$ cat src/rtl/aes_key_expander.sv
// aes_key_expander: iterative AES-128 key schedule emitting round keys 0..10 over valid/ready.
// Define AES_KEY_STORE_EN to add an 11-entry round-key store with combinational read port.

module aes_sbox (
    input  logic [7:0] a,
    output logic [7:0] y
);
    // Forward AES S-box, entry 0 in the top byte.
    localparam logic [2047:0] SBOX = {
        128'h637c777bf26b6fc53001672bfed7ab76,
        128'hca82c97dfa5947f0add4a2af9ca472c0,
        128'hb7fd9326363ff7cc34a5e5f171d83115,
        128'h04c723c31896059a071280e2eb27b275,
        128'h09832c1a1b6e5aa0523bd6b329e32f84,
        128'h53d100ed20fcb15b6acbbe394a4c58cf,
        128'hd0efaafb434d338545f9027f503c9fa8,
        128'h51a3408f929d38f5bcb6da2110fff3d2,
        128'hcd0c13ec5f974417c4a77e3d645d1973,
        128'h60814fdc222a908846eeb814de5e0bdb,
        128'he0323a0a4906245cc2d3ac629195e479,
        128'he7c8376d8dd54ea96c56f4ea657aae08,
        128'hba78252e1ca6b4c6e8dd741f4bbd8b8a,
        128'h703eb5664803f60e613557b986c11d9e,
        128'he1f8981169d98e949b1e87e9ce5528df,
        128'h8ca1890dbfe6426841992d0fb054bb16
    };

    assign y = SBOX[{~a, 3'b000} +: 8];
endmodule

module aes_key_expander #(
    parameter int KEY_W = 128,
    parameter int NR    = 10
) (
    input  logic             clk,
    input  logic             rst,
    input  logic             start,
    input  logic [KEY_W-1:0] cipher_key,
    input  logic             key_ready,
    output logic [KEY_W-1:0] round_key,
    output logic [3:0]       round_num,
    output logic             key_valid,
    output logic             busy,
    output logic             done
`ifdef AES_KEY_STORE_EN
    ,
    input  logic [3:0]       store_idx,
    output logic [KEY_W-1:0] store_key,
    output logic             store_full
`endif
);
    // state | meaning
    // IDLE  | waiting for start; done pulse clears here
    // EMIT  | round_key valid, advancing on each handshake
    typedef enum logic {IDLE, EMIT} state_t;

    state_t           state;
    logic [7:0]       rcon;
    logic [31:0]      w0, w1, w2, w3, rot, sub, t;
    logic [31:0]      n0, n1, n2, n3;
    logic [KEY_W-1:0] next_key;
    logic [7:0]       rcon_next;
    logic             handshake;

    assign w0  = round_key[127:96];
    assign w1  = round_key[95:64];
    assign w2  = round_key[63:32];
    assign w3  = round_key[31:0];
    assign rot = {w3[23:0], w3[31:24]};

    for (genvar i = 0; i < 4; i++) begin : g_sbox
        aes_sbox u_sbox (.a(rot[8*i +: 8]), .y(sub[8*i +: 8]));
    end

    assign t        = sub ^ {rcon, 24'h000000};
    assign n0       = w0 ^ t;
    assign n1       = w1 ^ n0;
    assign n2       = w2 ^ n1;
    assign n3       = w3 ^ n2;
    assign next_key = {n0, n1, n2, n3};

    assign rcon_next = {rcon[6:0], 1'b0} ^ (rcon[7] ? 8'h1b : 8'h00);
    assign handshake = (state == EMIT) && key_valid && key_ready;

    always_ff @(posedge clk) begin
        if (rst) begin
            state      <= IDLE;
            round_key  <= '0;
            round_num  <= '0;
            key_valid  <= 1'b0;
            busy       <= 1'b0;
            done       <= 1'b0;
            rcon       <= 8'h01;
`ifdef AES_KEY_STORE_EN
            store_full <= 1'b0;
`endif
        end else begin
            case (state)
                IDLE: begin
                    done <= 1'b0;
                    if (start) begin
                        state      <= EMIT;
                        round_key  <= cipher_key;
                        round_num  <= '0;
                        key_valid  <= 1'b1;
                        busy       <= 1'b1;
                        rcon       <= 8'h01;
`ifdef AES_KEY_STORE_EN
                        store_full <= 1'b0;
`endif
                    end
                end
                EMIT: begin
                    if (handshake) begin
                        if (round_num == 4'(NR)) begin
                            state      <= IDLE;
                            key_valid  <= 1'b0;
                            busy       <= 1'b0;
                            done       <= 1'b1;
`ifdef AES_KEY_STORE_EN
                            store_full <= 1'b1;
`endif
                        end else begin
                            round_key <= next_key;
                            round_num <= round_num + 4'd1;
                            rcon      <= rcon_next;
                        end
                    end
                end
                default: state <= IDLE;
            endcase
        end
    end

`ifdef AES_KEY_STORE_EN
    logic [KEY_W-1:0] store_mem [0:NR];

    always_ff @(posedge clk) begin
        if (handshake) store_mem[round_num] <= round_key;
    end

    assign store_key = (store_idx <= 4'(NR)) ? store_mem[store_idx] : '0;
`endif
endmodule

$ cat config.mk
export PLATFORM = asap7
export DESIGN_NAME = aes_key_expander
export DESIGN_NICKNAME = d
export VERILOG_FILES = /design/src/rtl/aes_key_expander.sv
export SDC_FILE = /design/constraint.sdc
export NUM_CORES = 1
export LEC_CHECK = 0
export BUFFER_PORTS_ARGS = -buffer_cell BUFx4_ASAP7_75t_R
export CORE_UTILIZATION = 45
export CORNER = BC
export DETAILED_ROUTE_END_ITERATION = 8
export GPL_ROUTABILITY_DRIVEN = 1
export PLACE_DENSITY = 0.66
export SETUP_SLACK_MARGIN = 2.0
export SLEW_MARGIN = 20
export SYNTH_ARGS = -nofsm -noshare
export SYNTH_HDL_FRONTEND = slang
export SYNTH_SLANG_ARGS = --single-unit
export TNS_END_PERCENT = 10
$ cat constraint.sdc
# times in ps, capacitances in fF
create_clock -name clk -period 350 [get_ports clk]
set_clock_uncertainty 20 [all_clocks]
set_input_delay 52.5 -clock clk [delete_from_list [all_inputs] [get_ports clk]]
set_output_delay 52.5 -clock clk [all_outputs]
set_load 2 [all_outputs]
==> results of run 1 <==
flip-flops by register name, indices dropped and copies added (netlist names):
signal / flops
round_key: 128
rcon: 8
round_num: 4
busy: 1
done: 1
state: 1
per-layer routing:
| layer | track usage | vias up |
|---|---|---|
| M1 | - | 13072 |
| M2 | 0.3664 | 19624 |
| M3 | 0.3238 | 4138 |
| M4 | 0.06194 | 534 |
| M5 | 0.04222 | 10 |
| M6 | 0 | 2 |
| M7 | 0 | - |
logic make-up after synthesis:
| logic type | Yosys count |
|---|---|
| buffers and inverters | 563 |
| AOI/OAI and AO/OA | 1396 |
| and+or+nand+nor | 1078 |
| adders and majority gates | 1 |
| xor gates and xnor gates | 139 |
| DFF | 143 |
final cells by class:
cell class,count,area (µm²)
Clock buffer,24,6.707
Clock inverter,8,1.006
Fill cell,4287,381.8
Inverter,155,7.130
Multi-Input combinational cell,2614,287.3
Sequential cell,143,41.99
Tap cell,263,7.669
Timing Repair Buffer,727,74.74
worst min path at each step:
| stage | to | cells past startpoint | startpoint |
|---|---|---|---|
| 2_1_floorplan | round_key[104] | 1 | round_key[104] |
| 3_3_place_gp | round_key[104] | 1 | round_key[104] |
| 3_5_place_dp | round_key[104] | 1 | round_key[104] |
| 4_1_cts | round_key[78] | 4 | cipher_key[78] |
| 5_1_grt | round_key[78] | 4 | cipher_key[78] |
| 6_report | round_key[102] | 4 | cipher_key[102] |
cell usage in the layout (no fill, tap or decap), types with 119 or more instances in the layout:
cell type / Yosys / routed
OA21x2: 217 / 217
NAND2x1: 252 / 249
AND3x1: 131 / 131
BUFx4: 0 / 266
AO221x1: 119 / 119
BUFx3: 84 / 261
DFFHQNx1: 143 / 124
AO32x1: 132 / 132
INVx1: 140 / 138
OR3x1: 154 / 153
OA211x2: 191 / 191
AND2x2: 164 / 161
NOR2x1: 131 / 127
AO21x1: 358 / 358
timing repair:
| item | 4_1_cts | 5_1_grt |
|---|---|---|
| gates resized for setup | 1 | 32 |
| hold buffers | 44 | 26 |
| setup buffers | 0 | 9 |
| setup endpoints to repair | 1 | 35 |
| gates cloned | 0 | 0 |
| pin swaps | 0 | 8 |
| hold endpoints to repair | 31 | 26 |
power by group through the flow:
stage               combinational (mW)  sequential (mW)  clock, mW
floorplan                         3.62            0.807          0
finish                            4.66            0.823      0.909
CTS                               4.54            0.822      0.907
global placement                  4.52            0.838          0
global route                      4.76            0.827      0.937
detailed placement                4.52            0.839          0
worst reg2reg max path, stage delays in order (launching register included):
cell      delay, ps
DFFHQNx2         45
BUFx12f          18
INVx6            23
BUFx6f           23
AND2x2           23
OA21x2           17
OR5x1            31
OA211x2          31
OA211x2          27
OA21x2           22
OR4x1            26
AO21x1           17
AOI21x1           9
stage by stage:
stage,TNS (ps),setup slack [ps]
4_1_cts,0,2.745
3_5_place_dp,0,9.243
3_3_place_gp,0,8.173
6_report,-15.22,-6.327
5_1_grt,-77.39,-10.93
2_1_floorplan,0,24.86
==> results.py, run 1 <==
metrics = {
    "run_status": {
        "status": "complete, but fails checks",
        "violations": "negative setup slack",
    },
    "grt": {
        "overflow": 0,
        "grt_max_degree": 104,
        "grt_usage": 0.1631,
        "grt_pass1_vias": 31243,
        "grt_pass1_wl_mm": 19.08,
    },
    "timing": {
        "rsz0062_at_grt": "true",
        "tightest_slew_ps": 185.7,
        "hold_viol": 0,
        "worst_slack_ps": -6.327,
        "timing.hold.ws_ps": 2.729,
        "finalCriticalPeriod_ps": 356.3,
        "max_freq_ghz": 2.806,
        "maxSlewViolCount": 0,
        "finalCritPeriodShare": 1.018,
        "slew_headroom": 0.4198,
        "setup_violations": 7,
    },
    "logic_synthesis": {
        "synth_compound_area_frac": 0.4488,
        "synthXorXnorAreaFrac": 0.06142,
        "seq_area_frac_synth": 0.1134,
        "ys_warn_count": 1,
        "async_flop_share": 0,
        "synth.most_common_cell": "AO21x1",
        "synth.area.top_cells": "DFFHQNx1, AO21x1, OA211x2",
        "synth_comb_area_leader": "compound AO/OA/AOI/OAI gates",
        "synthDistinctLibCells": 53,
        "ys.flop_type": "DFFHQNx1",
        "avgSynthCellArea_um2": 0.1108,
        "synth_area_um2": 367.7,
        "synthAdderAreaFrac": 0.0003569,
        "yosys-top-cells-count": "AO21x1, BUFx2, NAND2x1, OA21x2, OA211x2",
        "yosys.area.top_type": "DFFHQNx1",
        "synth_seq_cells": 143,
        "syn_inst": 3320,
        "synth_top_area_share": 0.1134,
        "yosys.area_share.simple": 0.2681,
        "synth_nets": 3452,
    },
    "critical_path": {
        "startpoint": "round_key[27]",
        "regToRegSetupSlack_ps": -6,
        "cpMaxStageDelayCell": "DFFHQNx2",
        "critPathMaxFanout": 24,
        "cp.depth": 12,
        "setup.worst_path.start_class": "flip-flop",
        "max_stage_delay_ps": 45,
        "crit_chain": "BUFx12f > INVx6 > BUFx6f > AND2x2 > OA21x2 > OR5x1 > OA211x2 > OA211x2 > OA21x2 > OR4x1 > AO21x1 > AOI21x1",
        "path_buf_inv": 3,
        "r2r_end": "round_key[5]",
        "critPathCaptureType": "flip-flop",
        "crit_type": "reg2reg",
        "reg2reg_depth": 12,
        "r2r-start": "round_key[27]",
        "required_ps": 377,
        "crit_arrival_ps": 384,
        "critical-path-top-delay-family": "compound AO/OA/AOI/OAI gates",
        "endpoint": "round_key[5]",
    },
    "floorplanning": {
        "fp.dieW_um": 30.58,
        "fp.coreArea_um2": 808.3,
        "die_h_um": 30.58,
        "io_pins": 267,
        "die_area_um2": 935.4,
        "initial_core_util": 0.4549,
        "rows": 105,
    },
    "placed_design": {
        "dp_hpwl_mm": 9.849,
        "gp_congestion": 0.6984,
        "dp.cells": 3823,
        "port_buffers": 266,
        "placedInstanceArea_um2": 410.8,
    },
    "final_layout": {
        "drive_above_1_share": 0.4519,
        "finalInstanceArea_um2": 426.5,
        "areaGrowthSynthToFinish_pct": 16.00,
        "antenna_cells": 0,
        "fin_util": 0.5277,
        "fin_nets": 3790,
        "final_cell_count_no_fill": 3934,
    },
    "power": {
        "power.share.clock": 0.142,
        "p_seq_frac": 0.129,
        "p_per_area_nw_per_um2": 14980,
        "p_switching_mw": 2.766,
        "power_switching_share": 0.4328,
        "p_leak_nw": 303.0,
        "max-vdd-ir-drop_uv": 6994,
        "p_comb_frac": 0.729,
        "p_int_mw": 3.624,
        "total_power_mw": 6.390,
    },
    "drt": {
        "via_per_inst": 9.502,
        "route.m3.wl_mm": 6.253,
        "post_drt_wl_per_cell_um": 3.378,
        "antenna_left": 0,
        "num_vias": 37380,
        "initialDrtViolationCount": 1296,
        "wl_m2_mm": 4.157,
        "drc": 0,
        "drtPass1Iterations": 6,
        "m4_length_mm": 2.297,
        "top_layer": "M7",
        "drt-total-wl_mm": 13.29,
    },
    "clock_tree": {
        "cts.htree.levels": 4,
        "clk_latency_ps": 74,
        "numCtsBuffers": 17,
        "tritoncts": "built",
        "root_buffer": "BUFx8",
        "clock_sinks": 143,
        "clockBufferDepth": 2,
        "path_clk_slew_ps": 12,
    },
    "job": {
        "cap_violations": 0,
    },
    "hold_path": {
        "min_path_type": "in2reg",
    },
}
(Power assumes the default switching activity.)
==> run 2, diff against run 1 <==
Settings changed: HOLD_SLACK_MARGIN from default to 12.0, MAX_ROUTING_LAYER from default to M5.
==> run 2 against run 1 <==
  * The run still ends with negative setup slack unresolved
  * Sequential cell count unchanged
  * Largest power group unchanged
  * Register-to-register slack about the same
  * Wire length increased by 0.70%
  * Power increased by 0.72%
  * Clock-buffer cell count unchanged
  * Global-route usage increased by 5.1 points
  * Largest cell class unchanged
  * Critical path depth unchanged
  * Sequential share of layout area decreased by 0.11 points
  * Worst hold slack improved by 12 ps
  * Non-clock buffer count increased by 78
  * Critical endpoint is now round_key[38]
  * Design area increased by 1.2%
  * Maximum frequency decreased by 0.27%
==> results.py, run 2 (synthesis results as in run 1) <==
metrics = {
    "critical_path": {
        "crit_chain": "BUFx6f > BUFx6f > NAND2x1 > AO21x1 > OA21x2 > AO21x1 > OA211x2 > AO21x1 > AND5x1 > XNOR2x1 > OR2x2 > AO32x1",
        "cp_common_cell": "AO21x1",
        "crit_arrival_ps": 389,
        "setup.worst_path.start_class": "flip-flop",
        "required_ps": 381,
        "cpMaxStageDelayCell": "DFFHQNx2",
        "regToRegSetupSlack_ps": -7,
        "crit_type": "reg2reg",
        "critPathMaxFanout": 30,
        "max_stage_delay_ps": 46,
        "critPathCaptureType": "flip-flop",
    },
    "clock_tree": {
        "tritoncts": "built",
        "root_buffer": "BUFx8",
        "cts.htree.levels": 4,
        "clockBufferDepth": 2,
        "clock_sinks": 143,
        "path_clk_slew_ps": 15,
        "clk_latency_ps": 67,
        "numCtsBuffers": 17,
    },
    "timing": {
        "worst_slack_ps": -7.291,
        "hold_viol": 0,
        "setup_violations": 12,
        "tightest_slew_ps": 198.6,
        "timing.hold.ws_ps": 15.16,
        "finalCritPeriodShare": 1.021,
        "maxSlewViolCount": 0,
        "rsz0062_at_grt": "true",
        "slew_headroom": 0.3794,
        "finalCriticalPeriod_ps": 357.3,
        "max_freq_ghz": 2.799,
    },
    "hold_path": {
        "min_path_type": "in2reg",
    },
    "power": {
        "power_switching_share": 0.4308,
        "p_per_area_nw_per_um2": 14910,
        "power.share.clock": 0.143,
        "p_seq_frac": 0.127,
        "p_int_mw": 3.664,
        "p_switching_mw": 2.773,
        "p_leak_nw": 306.6,
        "p_comb_frac": 0.729,
        "max-vdd-ir-drop_uv": 6553,
    },
    "final_layout": {
        "regMostFlops": "round_key",
        "layout_common_cells": "AO21x1, BUFx4, BUFx3",
        "reg_top3": "round_key (128), rcon (8), round_num (4)",
        "largest_reg_flops": 128,
        "antenna_cells": 0,
        "drive_above_1_share": 0.4636,
        "fillers": 4255,
        "fin_nets": 3868,
        "layout_commonest_cell": "AO21x1",
        "areaGrowthSynthToFinish_pct": 17.44,
    },
    "drt": {
        "drt-total-wl_mm": 13.38,
        "initialDrtViolationCount": 1472,
        "post_drt_wl_per_cell_um": 3.335,
        "drtPass1Iterations": 7,
        "drc": 0,
        "via_per_inst": 9.465,
        "num_vias": 37974,
        "antenna_left": 0,
    },
    "placed_design": {
        "pre_cts_slack_ps": 6.987,
        "gp_congestion": 0.7984,
        "port_buffers": 266,
        "dp_hpwl_mm": 9.800,
    },
    "grt": {
        "grt_pass1_wl_mm": 19.24,
        "overflow": 0,
        "grt_pass1_vias": 31834,
        "grt_max_degree": 104,
        "grt_usage": 0.2137,
    },
    "floorplanning": {
        "io_pins": 267,
        "fp.dieW_um": 30.58,
        "die_area_um2": 935.4,
        "die_h_um": 30.58,
        "rows": 105,
        "initial_core_util": 0.4549,
        "fp.coreArea_um2": 808.3,
    },
    "job": {
        "cap_violations": 0,
    },
    "run_status": {
        "status": "complete, but fails checks",
        "violations": "negative setup slack",
    },
}
run 2: path summary, 6_finish.rpt:
check,start,endpoint,depth (start not counted)
worst max-delay path,round_key[25],round_key[38],12
worst max register to register,round_key[25],round_key[38],12
worst min-delay path,cipher_key[93],round_key[93],4
worst min register to register,round_key[118],round_key[118],1
run 2: timing repair:
item                                    in CTS  in global routing
setup buffers                                0                  7
endpoints found under the setup margin       2                 45
pin swaps                                    0                  8
gates cloned                                 0                  1
hold buffers                               147                  0
resized for setup                            6                 30
hold endpoints to repair                   103                  0
run 2: power groups by stage:
stage	clock [mW]	sequential (mW)	combinational (mW)
floorplan	0	0.807	3.62
global placement	0	0.839	4.52
detailed placement	0	0.840	4.52
CTS	0.928	0.824	4.58
global route	0.951	0.823	4.79
finish	0.922	0.819	4.70
run 2: critical path: cells and delay by family (launching register included):
kind	cells	cell delay [ps]
buf+inv	2	45
xor+xnor	1	23
flops	1	46
simple gates	3	84
compound gates	6	103
run 2: area by class of cell:
| type | count | area, µm² | share of cell area |
|---|---|---|---|
| clock buffer | 24 | 6.998 | 0.01621 |
| clock inverter | 8 | 0.7727 | 0.001790 |
| inverter | 155 | 7.115 | 0.01648 |
| multi-input combinational | 2614 | 287.0 | 0.6646 |
| sequential | 143 | 42.02 | 0.09731 |
| tap | 263 | 7.669 | 0.01776 |
| timing repair buffer | 805 | 80.25 | 0.1858 |
run 2: routing by layer:
metal	vias to the layer above	track usage	wire length (µm)
M5	0	0.04441	625
M1	13232	-	-
M7	-	-	0
M2	20081	0.3671	4312
M6	0	-	0
M4	574	0.06252	2186
M3	4087	0.3261	6257
run 2: per-stage QoR:
step	area [µm²]	power [mW]	setup TNS (ps)	instances	util
2_1_floorplan	367.7	4.426	0	3320	-
3_3_place_gp	410.7	5.361	0	3825	0.5082
3_5_place_dp	410.7	5.360	0	3825	0.5082
4_1_cts	429.6	6.328	0	4004	0.5314
5_1_grt	431.8	6.569	-15.26	4012	0.5342
6_report	431.8	6.436	-26.63	4012	0.5342
